**config.mk**
```make
export PLATFORM = ihp-sg13g2
export DESIGN_NAME = issue_fust_sched_flat
export DESIGN_NICKNAME = d
export VERILOG_FILES = /design/src/rtl/datapath_pkg.sv /design/src/rtl/issue_fust_sched_if.sv /design/src/rtl/issue_rr_arbiter.sv /design/src/rtl/issue_fust_sched.sv /design/src/flat_wrapper.sv
export SDC_FILE = /design/constraint.sdc
export NUM_CORES = 1
export LEC_CHECK = 0
export BUFFER_PORTS_ARGS = -buffer_cell sg13g2_buf_2
export CAP_MARGIN = 20
export CORE_UTILIZATION = 61
export DETAILED_ROUTE_END_ITERATION = 8
export PLACE_DENSITY = 0.85
export SYNTH_ARGS = -nofsm -noshare
export SYNTH_HDL_FRONTEND = slang
export SYNTH_SLANG_ARGS = --single-unit
```
**constraint.sdc**
```tcl
create_clock -name CLK -period 2 [get_ports CLK]
set_input_delay 0.4 -clock CLK [delete_from_list [all_inputs] [get_ports CLK]]
set_output_delay 0.4 -clock CLK [all_outputs]
set_load 0.005 [all_outputs]
```
**src/rtl/datapath_pkg.sv**
```systemverilog
// datapath_pkg: shared widths, FU status-row layout and row state encoding for the issue stage.
package datapath_pkg;
   localparam int FUST_NUM_FU  = 5;
   localparam int FUST_NUM_SRC = 3;
   localparam int FUST_OP_W    = 8;
   localparam int REG_W        = 5;
   localparam int FUST_TAG_W   = $clog2(FUST_NUM_FU + 1);
   localparam int FUST_FU_W    = $clog2(FUST_NUM_FU);

   typedef enum logic [1:0] {FU_IDLE, FU_WAIT, FU_READY, FU_EXEC} fust_state_e;

   // tag 0 = operand ready, tag k = waiting on FU k-1
   typedef struct packed {
      logic                                        busy;
      logic                                        spec;
      logic [FUST_OP_W-1:0]                        op;
      logic [REG_W-1:0]                            rd;
      logic [FUST_NUM_SRC-1:0][REG_W-1:0]          rs;
      logic [FUST_NUM_SRC-1:0][FUST_TAG_W-1:0]     tag;
   } fust_row_t;
endpackage

```
**src/rtl/issue_fust_sched_if.sv**
```systemverilog
// issue_fust_sched_if: dispatch, writeback, branch and issue signals of the FU status-table scheduler.
interface issue_fust_sched_if;
   import datapath_pkg::*;
   logic                               disp_valid;
   logic [FUST_FU_W-1:0]               disp_fu;
   logic [FUST_OP_W-1:0]               disp_op;
   logic [REG_W-1:0]                   disp_rd;
   logic [FUST_NUM_SRC*REG_W-1:0]      disp_rs;
   logic [FUST_NUM_SRC*FUST_TAG_W-1:0] disp_tag;
   logic                               disp_spec;
   logic                               disp_halt;
   logic [FUST_NUM_FU-1:0]             disp_ready;
   logic [FUST_NUM_FU-1:0]             wb_valid;
   logic                               branch_miss;
   logic                               branch_resolved;
   logic                               freeze;
   logic                               issue_valid;
   logic [FUST_FU_W-1:0]               issue_fu;
   logic [FUST_OP_W-1:0]               issue_op;
   logic [REG_W-1:0]                   issue_rd;
   logic [FUST_NUM_SRC*REG_W-1:0]      issue_rs;
   logic [2*FUST_NUM_FU-1:0]           fust_state;
   logic                               halt;

   modport master (
      output disp_valid, disp_fu, disp_op, disp_rd, disp_rs, disp_tag, disp_spec, disp_halt,
             wb_valid, branch_miss, branch_resolved, freeze,
      input  disp_ready, issue_valid, issue_fu, issue_op, issue_rd, issue_rs, fust_state, halt
   );
   modport slave (
      input  disp_valid, disp_fu, disp_op, disp_rd, disp_rs, disp_tag, disp_spec, disp_halt,
             wb_valid, branch_miss, branch_resolved, freeze,
      output disp_ready, issue_valid, issue_fu, issue_op, issue_rd, issue_rs, fust_state, halt
   );
endinterface

```
**src/rtl/issue_rr_arbiter.sv**
```systemverilog
// issue_rr_arbiter: combinational round-robin pick of the first request at or after ptr, wrapping modulo N.
module issue_rr_arbiter #(
   parameter int N = 5,
   localparam int W = $clog2(N)
) (
   input  logic [N-1:0] req,
   input  logic [W-1:0] ptr,
   output logic         gnt_valid,
   output logic [W-1:0] gnt_idx
);
   logic [W-1:0] k;

   // scanning offsets downward leaves the closest one to ptr as the final winner
   always_comb begin
      gnt_valid = |req;
      gnt_idx = '0;
      k = '0;
      for (int i = N - 1; i >= 0; i--) begin
         k = W'((int'(ptr) + i) % N);
         if (req[k]) gnt_idx = k;
      end
   end
endmodule

```
**src/rtl/issue_fust_sched.sv**
```systemverilog
// issue_fust_sched: per-FU status table with tag wakeup, speculative squash, halt tracking
// and one round-robin issue per cycle.
module issue_fust_sched
   import datapath_pkg::*;
(
   input  logic CLK,
   input  logic nRST,
   issue_fust_sched_if.slave bus
);
   localparam int N  = FUST_NUM_FU;
   localparam int S  = FUST_NUM_SRC;
   localparam int TW = FUST_TAG_W;
   localparam int FW = FUST_FU_W;

   fust_state_e   st [N];
   fust_state_e   st_n [N];
   fust_row_t     row [N];
   fust_row_t     row_n [N];
   logic [FW-1:0] ptr, gnt_idx;
   logic [N-1:0]  req;
   logic [N:0]    wbx;
   logic          gnt_valid, accept, halt_acc, all_idle, pend, pend_spec, halt_q;

   // wbx[k] is the writeback of FU k-1, so tag 0 never matches
   function automatic logic [TW-1:0] wake(input logic [TW-1:0] t, input logic [N:0] w);
      return (int'(t) <= N && w[t]) ? '0 : t;
   endfunction

   assign wbx = {bus.wb_valid, 1'b0};
   assign accept = bus.disp_valid && !bus.disp_halt && int'(bus.disp_fu) < N && bus.disp_ready[bus.disp_fu];
   assign halt_acc = bus.disp_valid && bus.disp_halt && !bus.freeze && !bus.branch_miss;

   always_comb begin
      req = '0;
      bus.disp_ready = '0;
      bus.fust_state = '0;
      all_idle = 1'b1;
      for (int f = 0; f < N; f++) begin
         req[f] = st[f] == FU_READY;
         bus.disp_ready[f] = !bus.freeze && !bus.branch_miss &&
                             (st[f] == FU_IDLE || (st[f] == FU_EXEC && bus.wb_valid[f]));
         bus.fust_state[2*f +: 2] = st[f];
         all_idle &= !row[f].busy;
      end
   end

   issue_rr_arbiter #(.N(N)) u_arb (
      .req       (req),
      .ptr       (ptr),
      .gnt_valid (gnt_valid),
      .gnt_idx   (gnt_idx)
   );

   assign bus.issue_valid = gnt_valid && !bus.freeze;
   assign bus.issue_fu = bus.issue_valid ? gnt_idx : '0;
   assign bus.issue_op = bus.issue_valid ? row[gnt_idx].op : '0;
   assign bus.issue_rd = bus.issue_valid ? row[gnt_idx].rd : '0;
   assign bus.issue_rs = bus.issue_valid ? row[gnt_idx].rs : '0;
   assign bus.halt = halt_q;

   // later updates override earlier ones: wake, issue, complete, dispatch, squash
   always_comb begin
      for (int f = 0; f < N; f++) begin
         row_n[f] = row[f];
         st_n[f] = st[f];
         for (int s = 0; s < S; s++) row_n[f].tag[s] = wake(row[f].tag[s], wbx);
         if (st[f] == FU_WAIT && row_n[f].tag == '0) st_n[f] = FU_READY;
         if (bus.issue_valid && gnt_idx == FW'(f)) st_n[f] = FU_EXEC;
         if (st[f] == FU_EXEC && bus.wb_valid[f]) begin
            st_n[f] = FU_IDLE;
            row_n[f].busy = 1'b0;
         end
         if (bus.branch_resolved && !bus.branch_miss) row_n[f].spec = 1'b0;
         if (accept && bus.disp_fu == FW'(f)) begin
            row_n[f].busy = 1'b1;
            row_n[f].spec = bus.disp_spec;
            row_n[f].op = bus.disp_op;
            row_n[f].rd = bus.disp_rd;
            row_n[f].rs = bus.disp_rs;
            for (int s = 0; s < S; s++) row_n[f].tag[s] = wake(bus.disp_tag[s*TW +: TW], wbx);
            st_n[f] = row_n[f].tag == '0 ? FU_READY : FU_WAIT;
         end
         if (bus.branch_miss && row[f].spec && st[f] != FU_IDLE) begin
            st_n[f] = FU_IDLE;
            row_n[f].busy = 1'b0;
            row_n[f].spec = 1'b0;
            row_n[f].tag = '0;
         end
      end
   end

   always_ff @(posedge CLK) begin
      if (!nRST) begin
         st <= '{default: FU_IDLE};
         row <= '{default: '0};
         ptr <= '0;
         pend <= 1'b0;
         pend_spec <= 1'b0;
         halt_q <= 1'b0;
      end else begin
         st <= st_n;
         row <= row_n;
         if (bus.issue_valid) ptr <= (int'(gnt_idx) == N - 1) ? '0 : gnt_idx + 1'b1;
         if (halt_acc) begin
            pend <= 1'b1;
            pend_spec <= bus.disp_spec;
         end else if (bus.branch_miss && pend_spec) begin
            pend <= 1'b0;
            pend_spec <= 1'b0;
         end else if (bus.branch_resolved) begin
            pend_spec <= 1'b0;
         end
         if (pend && all_idle) halt_q <= 1'b1;
      end
   end
endmodule

```
**src/flat_wrapper.sv**
```systemverilog
// flat-port wrapper written by rule: the top's interface ports become plain ports
module issue_fust_sched_flat import datapath_pkg::*;
  (CLK, nRST, bus_disp_valid, bus_disp_fu, bus_disp_op, bus_disp_rd, bus_disp_rs, bus_disp_tag, bus_disp_spec, bus_disp_halt, bus_wb_valid, bus_branch_miss, bus_branch_resolved, bus_freeze, bus_disp_ready, bus_issue_valid, bus_issue_fu, bus_issue_op, bus_issue_rd, bus_issue_rs, bus_fust_state, bus_halt);
  issue_fust_sched_if bus_i ();
  input  logic CLK;
  input  logic nRST;
  input wire logic [$bits(bus_i.disp_valid)-1:0] bus_disp_valid;
  input wire logic [$bits(bus_i.disp_fu)-1:0] bus_disp_fu;
  input wire logic [$bits(bus_i.disp_op)-1:0] bus_disp_op;
  input wire logic [$bits(bus_i.disp_rd)-1:0] bus_disp_rd;
  input wire logic [$bits(bus_i.disp_rs)-1:0] bus_disp_rs;
  input wire logic [$bits(bus_i.disp_tag)-1:0] bus_disp_tag;
  input wire logic [$bits(bus_i.disp_spec)-1:0] bus_disp_spec;
  input wire logic [$bits(bus_i.disp_halt)-1:0] bus_disp_halt;
  input wire logic [$bits(bus_i.wb_valid)-1:0] bus_wb_valid;
  input wire logic [$bits(bus_i.branch_miss)-1:0] bus_branch_miss;
  input wire logic [$bits(bus_i.branch_resolved)-1:0] bus_branch_resolved;
  input wire logic [$bits(bus_i.freeze)-1:0] bus_freeze;
  output wire logic [$bits(bus_i.disp_ready)-1:0] bus_disp_ready;
  output wire logic [$bits(bus_i.issue_valid)-1:0] bus_issue_valid;
  output wire logic [$bits(bus_i.issue_fu)-1:0] bus_issue_fu;
  output wire logic [$bits(bus_i.issue_op)-1:0] bus_issue_op;
  output wire logic [$bits(bus_i.issue_rd)-1:0] bus_issue_rd;
  output wire logic [$bits(bus_i.issue_rs)-1:0] bus_issue_rs;
  output wire logic [$bits(bus_i.fust_state)-1:0] bus_fust_state;
  output wire logic [$bits(bus_i.halt)-1:0] bus_halt;
  assign bus_i.disp_valid = bus_disp_valid;
  assign bus_i.disp_fu = bus_disp_fu;
  assign bus_i.disp_op = bus_disp_op;
  assign bus_i.disp_rd = bus_disp_rd;
  assign bus_i.disp_rs = bus_disp_rs;
  assign bus_i.disp_tag = bus_disp_tag;
  assign bus_i.disp_spec = bus_disp_spec;
  assign bus_i.disp_halt = bus_disp_halt;
  assign bus_i.wb_valid = bus_wb_valid;
  assign bus_i.branch_miss = bus_branch_miss;
  assign bus_i.branch_resolved = bus_branch_resolved;
  assign bus_i.freeze = bus_freeze;
  assign bus_disp_ready = bus_i.disp_ready;
  assign bus_issue_valid = bus_i.issue_valid;
  assign bus_issue_fu = bus_i.issue_fu;
  assign bus_issue_op = bus_i.issue_op;
  assign bus_issue_rd = bus_i.issue_rd;
  assign bus_issue_rs = bus_i.issue_rs;
  assign bus_fust_state = bus_i.fust_state;
  assign bus_halt = bus_i.halt;
  issue_fust_sched u_core (.CLK(CLK), .nRST(nRST), .bus(bus_i));
endmodule
```
==> impl_metrics.csv, run 1 <==
group,metric,value,unit
status,status,"finished with violations",
status,violations,"negative setup slack",
clock_network,cts_inserted_buffers,32,
critical_path,timing.rr.end,"u_core.ptr[2]",
critical_path,critPathKind,"flop to output pin",
route,post_drt_wl_per_cell,28.4,um
synthesis,netlist.area_leader.share,44.5,%
synthesis,synth_flop_cell,"dfrbpq_1",
critical_path,crit_path_start_kind,"flop",
route,ant_nets,0,
sta,setup_viol,31,
floorplan,io_pins,101,
power_and_ir_drop,power.density,344,mW/mm^2
route,wl_metal2,29400,um
clock_network,clockBufferDepth,3,
critical_path,path_common_cell,"a22oi_1",
global_routing,gr-total-overflow,0,
critical_path,cp.depth,13,
route,wl_metal3,21900,um
clock_network,cts_tree,"built",
route,drtIter0Drc,1108,
sta,finClkSkew,0.00555,ns
critical_path,crit_slowest_cell,"dfrbpq_2",
clock_network,h-tree-depth,2,
floorplan,die_w,230,um
synthesis,synth_comb_area_leader,"simple AND/OR/NAND/NOR gates",
route,remaining_drc_errors,0,
critical_path,startpoint,"u_core.ptr[0]",
placement,place_congestion,0.507,
global_routing,grtUsageTotal,13.5,%
critical_path,r2r_slack,0.12,ns
route,routed_wl,56800,um
critical_path,critPathArrivalTime,2.05,ns
synthesis,synthMuxAreaShare,8.30,%
synthesis,synth_warnings,1,
floorplan,dieArea,0.0530,sq mm
critical_path,endpoint_kind,"output pin",
final_layout,design_area,0.0286,sq mm
global_routing,grt_pass1_wl,84800,um
synthesis,synth_area_per_cell,15.2,sq um
critical_path,crit_end,"bus_issue_op[3]",
clock_network,path_clk_slew,0.03,ns
final_layout,final_core_util,76.0,%
sta,timing.hold.ws,0.295,ns
synthesis,yosysTopAreaCell,"dfrbpq_1",
final_layout,n_fill_cell,1535,
sta,setup_ws,-0.447,ns
floorplan,initial_utilization,61.9,%
route,viasPerCell,6.47,
power_and_ir_drop,peakVddDrop,10.0,mV
final_layout,layout.nets,2056,
clock_network,cts.sinks,211,
clock_network,cts_root_buffer,"buf_8",
synthesis,ys_seq_elements,211,
global_routing,grt_max_degree,9,
sta,drv_fanout,0,
synthesis,mappedNetlistArea,0.0232,sq mm
final_layout,num_antenna_cells,0,
sta,drv_slew,0,
power_and_ir_drop,p_leak,774,nW
critical_path,critical_path_required,1.60,ns
route,dr_wl_metal4,5480,um
worst_hold_path,min_path_type,"flop to flop",
sta,max_freq,409,MHz
global_routing,antenna_found_initial,0,
worst_hold_path,min_from,"u_core.row[25]",
final_layout,area_delta_synth_final,22.9,%
critical_path,crit_path_max_fanout,8,
final_layout,drive_above_1_share,13.1,%
power_and_ir_drop,power.total,9.81,mW
synthesis,yosys.cell_types.count,38,
placement,io_buffers,100,
critical_path,crit_family,"buffers and inverters",
sta,rsz0062_at_grt,"true",
route,firstDrtPassIters,7,
sta,layout_min_cycle_time,2.45,ns
critical_path,r2r-start,"u_core.ptr[0]",
floorplan,placementRows,51,
floorplan,core,0.0376,sq mm
floorplan,die_y,230,um
synthesis,synth-seq-area-share,44.5,%
placement,dp_hpwl,41500,um
route,dr_total_vias,13000,
critical_path,path_cells,"buf_8, nor2b_2, a22oi_1, a22oi_1, a21o_1, a22oi_1, buf_8, buf_16, buf_1, mux2_1, nand4_1, nand3_1, buf_2",
job,cap_violations,0,
synthesis,synth_compound_area_share,13.5,%
synthesis,synth_xor_area_share,0.0625,%
placement,placed_area,0.0264,sq mm
placement,place_ws,-0.145,ns
floorplan,tapCellCount,0,
synthesis,synth_top_cells_by_area,"dfrbpq_1 44%, nand2_1 12%, a21oi_1 9.6%",
critical_path,worst-r2r-cell-count,14,
synthesis,syn_inst,1531,
critical_path,crit_path_max_incr_delay,0.21,ns
sta,finalCritPeriodShare,122,%
synthesis,yosys.area_share.simple,25.1,%
clock_network,insertion_delay,0.30,ns
global_routing,grt_pass1_vias,12100,
worst_hold_path,hold-path-cell-count,2,
sta,tightest_slew,0.283,ns
sta,slew_headroom,88.7,%
sta,hold_viol_final,0,
critical_path,cp_num_buf_inv,5,
[state kept, by name, indices dropped and copies added (netlist names)]
register               count
u_core.bus.halt            1
u_core.pend                1
u_core.row               195
u_core.ptr                 3
u_core.bus.fust_state     10
u_core.pend_spec           1
[cells in the mapped netlist, types with 4 or more instances]
cell	number
or2_1	12
nor2_1	72
nand2_1	369
nand2b_1	20
buf_2	36
buf_1	60
a221oi_1	15
and2_1	16
buf_16	5
nand4_1	40
a22oi_1	15
mux2_1	101
inv_1	38
a21oi_1	247
nand3_1	90
nor4_1	7
dfrbpq_1	211
nor2b_1	42
o21ai_1	43
buf_8	25
buf_4	12
a21o_1	8
nand3b_1	15
and4_1	4
[per-layer routing]
layer	track usage [%]	vias to the layer above	share of wire [%]
Metal4	1.07	17	9.6
Metal3	18.8	803	38
Metal1	-	6118	-
Metal5	0	-	0.070
Metal2	35.9	6018	52
[worst register-to-register path, delay by kind of cell (launching register included)]
family                 cells  stage delay, ns
AOI/OAI and AO/OA          5            0.59
buffers and inverters      6            0.60
DFF                        1            0.20
and+or+nand+nor            3            0.37
[metrics by stage]
step	setup TNS, ns	std cells
after floorplan	0	1741
after global placement	-2.51	1946
after detailed placement	-3.02	1946
after CTS	-9.99	1993
after global routing	-15.09	2003
final	-10.76	2003
[layout by cell type (no fill, tap or decap), drive strengths merged]
master / synthesis / routed
nor2b: 45 / 45
xnor2: 1 / 1
nand3: 90 / 90
nor2: 73 / 73
or2: 14 / 14
o21ai: 43 / 43
inv: 41 / 41
mux2: 102 / 102
nand2: 369 / 369
and4: 4 / 4
a221oi: 15 / 15
a22oi: 15 / 15
mux4: 2 / 2
a21oi: 249 / 249
nor4: 9 / 9
nand2b: 23 / 23
buf: 138 / 400
tiehi: 1 / 211
dfrbpq: 211 / 211
nand4: 40 / 40
or4: 1 / 1
a21o: 8 / 8
nor3: 3 / 3
or3: 3 / 3
nand3b: 15 / 15
and2: 16 / 16
[layout make-up]
| type | count | area, sq um | area share, % |
|---|---|---|---|
| multi-input combinational | 1140 | 11000 | 38.4 |
| sequential | 211 | 10300 | 36.2 |
| tie | 211 | 1530 | 5.36 |
| timing repair buffer | 366 | 4060 | 14.2 |
| clock buffer | 34 | 1430 | 5.02 |
| inverter | 41 | 232 | 0.813 |
[worst min path at each step]
stage | endpoint
CTS | u_core.row[169]
global route | u_core.row[169]
global placement | u_core.row[169]
floorplan | u_core.bus.halt
detailed placement | u_core.row[25]
finish | u_core.row[25]
[logic make-up (layout without fill, tap and decap cells)]
logic type | Yosys count | after routing
other | 1 | 211
AND/OR/NAND/NOR | 705 | 705
multiplexers | 104 | 104
XOR/XNOR | 1 | 1
AO/OA/AOI/OAI | 330 | 330
flip-flops | 211 | 211
buffers and inverters | 179 | 441
[repair_timing]
item / in CTS / in global routing
pin swaps: 32 / 39
endpoints found under the setup margin: 31 / 33
setup buffers: 14 / 13
resized for setup: 37 / 32
hold buffers: 0 / 0
[where the power goes]
part | internal (mW) | switching [mW] | total (mW)
Clock | 2.28 | 1.26 | 3.53
Combinational | 0.203 | 0.329 | 0.532
Sequential | 5.74 | 0.00833 | 5.75
No activity file was read; power rests on OpenSTA's default activity.
==> run 2, diff against run 1 <==
--- a/config.mk
+++ b/config.mk
@@ -13,3 +13,4 @@
 export SYNTH_ARGS = -nofsm -noshare
 export SYNTH_HDL_FRONTEND = slang
 export SYNTH_SLANG_ARGS = --single-unit
+export TNS_END_PERCENT = 30
==> impl_metrics.csv, run 2 (synthesis results as in run 1) <==
group,metric,value,unit
status,violations,"negative setup slack",
critical_path,crit_slowest_cell,"a221oi_1",
route,firstDrtPassIters,5,
final_layout,area_delta_synth_final,22.1,%
sta,rsz0062_at_grt,"true",
final_layout,final_cell_mix,"367 x nand2_1, 245 x a21oi_1, 211 x tiehi",
route,post_drt_wl_per_cell,28.5,um
sta,drv_slew,0,
sta,slew_headroom,89.4,%
power_and_ir_drop,power.density,346,mW/mm^2
critical_path,cp.depth,14,
floorplan,tapCellCount,0,
floorplan,core,0.0376,sq mm
floorplan,io_pins,101,
critical_path,path_common_cell,"buf_8",
global_routing,antenna_found_initial,0,
sta,finalCritPeriodShare,121,%
final_layout,regArea,0.0103,sq mm
sta,timing.hold.ws,0.295,ns
worst_hold_path,min_from,"u_core.row[25]",
sta,layout_min_cycle_time,2.42,ns
critical_path,critical_path_required,1.60,ns
clock_network,clockBufferDepth,3,
global_routing,gr-total-overflow,0,
clock_network,cts_inserted_buffers,32,
critical_path,worst-r2r-cell-count,8,
placement,io_buffers,100,
critical_path,crit_family,"buffers and inverters",
power_and_ir_drop,switching_share,16.4,%
clock_network,cts_hold_buffers,0,
sta,tightest_slew,0.266,ns
route,viasPerCell,6.49,
route,drtIter0Drc,1068,
critical_path,r2r_slack,0.08,ns
final_layout,num_antenna_cells,0,
clock_network,cts_tree,"built",
sta,drv_fanout,0,
global_routing,grt_use_metal4,0.842,%
power_and_ir_drop,power.total,9.83,mW
global_routing,grtUsageTotal,13.4,%
clock_network,h-tree-depth,2,
route,dr_total_vias,12900,
status,status,"finished with violations",
power_and_ir_drop,pwr-share-seq,58.5,%
clock_network,path_clk_slew,0.03,ns
final_layout,drive_above_1_share,12.6,%
worst_hold_path,min_path_type,"flop to flop",
floorplan,dieArea,0.0530,sq mm
sta,tns,-11.09,ns
critical_path,crit_end,"bus_issue_rs[7]",
floorplan,die_y,230,um
final_layout,largest_register_ffs,195,
job,cap_violations,0,
power_and_ir_drop,combinationalPowerShare,5.4,%
global_routing,grt_pass1_wl,84300,um
route,ant_nets,0,
sta,setup_ws,-0.415,ns
sta,finClkSkew,0.00629,ns
final_layout,layout.nets,2043,
final_layout,final_common_cell,"nand2_1",
placement,place_congestion,0.507,
placement,placed_area,0.0264,sq mm
sta,max_freq,414,MHz
critical_path,crit_path_max_fanout,8,
power_and_ir_drop,peakVddDrop,9.89,mV
sta,hold_viol_final,0,
sta,setup_viol,31,
clock_network,cts.sinks,211,
route,routed_wl,56600,um
critical_path,cp_num_buf_inv,6,
critical_path,endpoint_kind,"output pin",
global_routing,use_metal3,18.7,%
floorplan,die_w,230,um
global_routing,grt_use_metal2,35.9,%
final_layout,n_fill_cell,1546,
critical_path,crit_path_start_kind,"flop",
critical_path,r2r-start,"u_core.bus.fust_state[3]",
global_routing,busiest_layer,"Metal2",
power_and_ir_drop,power.net_switching,1.61,mW
global_routing,grt_pass1_vias,12000,
clock_network,cts_root_buffer,"buf_8",
power_and_ir_drop,p_int,8.22,mW
power_and_ir_drop,p_leak,781,nW
power_and_ir_drop,pwr-share-clk,36.1,%
final_layout,design_area,0.0284,sq mm
critical_path,critPathArrivalTime,2.02,ns
critical_path,critPathKind,"flop to output pin",
critical_path,crit_path_max_incr_delay,0.23,ns
critical_path,path_cells,"buf_8, buf_8, nor2_2, buf_1, nand2_1, o21ai_1, a22oi_1, a221oi_1, o21ai_1, buf_8, buf_16, nand3_1, nand3_1, buf_2",
global_routing,grt_max_degree,9,
critical_path,timing.rr.end,"u_core.row[153]",
final_layout,top_register,"u_core.row",
final_layout,multi_input_area,0.0110,sq mm
route,remaining_drc_errors,0,
critical_path,startpoint,"u_core.ptr[0]",
floorplan,initial_utilization,61.9,%
placement,dp_hpwl,41500,um
floorplan,placementRows,51,
clock_network,insertion_delay,0.31,ns
run 2: cell count changes in the layout (fill, tap and decap cells not counted), sizes merged:
cell | previous run | this run
buf | 400 | 387
run 2: layout make-up:
| type | count | share of cell area [%] |
|---|---|---|
| flip-flops and latches | 211 | 36.4 |
| inverters | 41 | 0.818 |
| repair buffers | 353 | 13.7 |
| tie cells | 211 | 5.40 |
| multi-input cells | 1140 | 38.6 |
| clock buffers | 34 | 5.05 |
run 2: worst min path at each step:
| stage | slack, ns | endpoint | cells after the start |
|---|---|---|---|
| finish | 0.29 | u_core.row[25] | 2 |
| global route | 0.29 | u_core.row[173] | 3 |
| CTS | 0.28 | u_core.row[169] | 3 |
| detailed placement | 0.29 | u_core.row[25] | 2 |
| global placement | 0.28 | u_core.row[169] | 2 |
| floorplan | 0.27 | u_core.bus.halt | 2 |
run 2: power by group through the flow:
stage / sequential [mW] / clock [mW] / combinational [mW]
after detailed placement: 5.80 / 0 / 0.473
final: 5.75 / 3.55 / 0.528
after global placement: 5.80 / 0 / 0.461
after CTS: 5.75 / 3.51 / 0.488
after floorplan: 5.79 / 0 / 0.290
after global routing: 5.75 / 3.68 / 0.569
run 2: metrics by stage:
| stage | setup WS [ns] | instances | utilization [%] |
|---|---|---|---|
| final | -0.415 | 1990 | 75.5 |
| after global routing | -0.594 | 1990 | 75.5 |
| after CTS | -0.379 | 1986 | 74.8 |
| after detailed placement | -0.145 | 1946 | 70.4 |
| after global placement | -0.123 | 1946 | 70.4 |
| after floorplan | 0.188 | 1741 | - |
run 2: worst reg2reg max path, delay by kind of cell, from the launching register on:
kind                   cells  stage delay [ns]
and+or+nand+nor            3             0.57
AOI/OAI and AO/OA          2             0.35
buffers and inverters      3             0.65
DFF                        1             0.22
run 2: metal layers:
metal   routed length, um  part of all wire [%]
Metal2              29400                    52
Metal4               5240                   9.2
Metal5                 21                 0.037
Metal3              22000                    39
run 2: timing repair:
item                       CTS  global route
pin swaps                   29            33
setup buffers                7             5
setup endpoints to repair   31            31
resized for setup           33            18
==> run 3, diff against run 2 <==
--- a/config.mk
+++ b/config.mk
@@ -10,6 +10,7 @@
 export CORE_UTILIZATION = 61
 export DETAILED_ROUTE_END_ITERATION = 8
 export PLACE_DENSITY = 0.85
+export SKIP_CTS_REPAIR_TIMING = 1
 export SYNTH_ARGS = -nofsm -noshare
 export SYNTH_HDL_FRONTEND = slang
 export SYNTH_SLANG_ARGS = --single-unit
==> impl_metrics.csv, run 3 (synthesis results as in run 1) <==
group,metric,value,unit
status,status,"finished with violations",
status,violations,"negative setup slack",
sta,tightest_slew,0.273,ns
floorplan,tapCellCount,0,
final_layout,largest_register_ffs,195,
sta,finClkSkew,0.00611,ns
floorplan,placementRows,51,
global_routing,grt_max_degree,9,
floorplan,dieArea,0.0530,sq mm
sta,finalCritPeriodShare,122,%
clock_network,cts_tree,"built",
final_layout,top_register,"u_core.row",
power_and_ir_drop,peakVddDrop,11.0,mV
clock_network,cts_root_buffer,"buf_8",
critical_path,critPathArrivalTime,2.03,ns
critical_path,critical_path_required,1.60,ns
critical_path,critPathKind,"flop to output pin",
critical_path,endpoint_kind,"output pin",
placement,place_ws,-0.145,ns
route,dr_total_vias,12800,
sta,tns,-11.06,ns
floorplan,io_pins,101,
clock_network,path_clk_slew,0.03,ns
floorplan,die_y,230,um
clock_network,insertion_delay,0.30,ns
worst_hold_path,min_path_type,"flop to flop",
route,ant_nets,0,
floorplan,initial_utilization,61.9,%
final_layout,final_common_cell,"nand2_1",
final_layout,stdcell_count,1989,
placement,dp_hpwl,41500,um
sta,hold_viol_final,0,
sta,drv_fanout,0,
power_and_ir_drop,p_leak,779,nW
global_routing,grt_pass1_wl,83600,um
sta,setup_ws,-0.433,ns
job,cap_violations,0,
clock_network,h-tree-depth,2,
route,viasPerCell,6.45,
final_layout,drive_above_1_share,12.8,%
route,routed_wl,55200,um
sta,max_freq,411,MHz
sta,layout_min_cycle_time,2.43,ns
placement,dp.cells,1946,
clock_network,cts.sinks,211,
sta,drv_slew,0,
floorplan,die_w,230,um
final_layout,layout.nets,2042,
sta,setup_viol,31,
route,remaining_drc_errors,0,
final_layout,area_delta_synth_final,21.5,%
power_and_ir_drop,power.density,346,mW/mm^2
critical_path,crit_path_start_kind,"flop",
final_layout,num_antenna_cells,0,
global_routing,grtUsageTotal,13.3,%
clock_network,clockBufferDepth,3,
sta,rsz0062_at_grt,"true",
floorplan,core,0.0376,sq mm
placement,io_buffers,100,
final_layout,final_cell_mix,"367 x nand2_1, 245 x a21oi_1, 211 x tiehi",
route,drtIter0Drc,1022,
critical_path,crit_path_max_fanout,8,
global_routing,grt_pass1_vias,12000,
critical_path,r2r_slack,0.12,ns
global_routing,gr-total-overflow,0,
placement,place_congestion,0.507,
route,firstDrtPassIters,5,
global_routing,antenna_found_initial,0,
sta,slew_headroom,89.1,%
route,post_drt_wl_per_cell,27.7,um
clock_network,cts_inserted_buffers,32,
## run 3: power breakdown
part           internal (mW)  switching [mW]
clock                   2.28            1.25
sequential              5.74         0.00829
combinational          0.187           0.323
total                   8.20            1.58
## run 3: metal layers
| metal | vias up | GRT usage (%) | part of all wire (%) | wire length [um] |
|---|---|---|---|---|
| Metal3 | 754 | 18.7 | 39 | 21500 |
| Metal2 | 5970 | 35.3 | 52 | 28600 |
| Metal5 | - | 0 | 0.14 | 77 |
| Metal4 | 9 | 0.974 | 9.0 | 4950 |
| Metal1 | 6089 | - | - | - |
## run 3: final timing paths
check / startpoint / end / cells past startpoint
min reg2reg: u_core.row[25] / u_core.row[25] / 2
max: u_core.ptr[1] / bus_issue_op[0] / 13
min: u_core.row[25] / u_core.row[25] / 2
max reg2reg: u_core.ptr[0] / u_core.ptr[2] / 15
## run 3: metrics by stage
step                hold slack [ns]  cell area [sq um]  total power, mW  utilization (%)
floorplan                     0.269              24800             6.08                -
CTS                           0.283              27900             9.74             74.2
global route                  0.286              28200             9.96             75.2
detailed placement            0.290              26400             6.27             70.4
finish                        0.295              28200             9.79             75.2
global placement              0.284              26400             6.26             70.4
## run 3: layout make-up
class                   instances  area, sq um
multi-input cells            1140        11000
fillers                      1590         9320
flip-flops and latches        211        10300
inverters                      41          232
repair buffers                352         3750
tie cells                     211         1530
clock buffers                  34         1430
## run 3: critical path, stage by stage, from the launching register on
cell and delay, ns:
dfrbpq_2 0.21, buf_8 0.10, nand3b_1 0.11, nor2_1 0.12
a221oi_1 0.14, nor4_2 0.14, a22oi_1 0.14, buf_8 0.14
buf_16 0.10, buf_1 0.08, mux2_1 0.14, nand4_1 0.13
nand3_1 0.09, buf_2 0.10
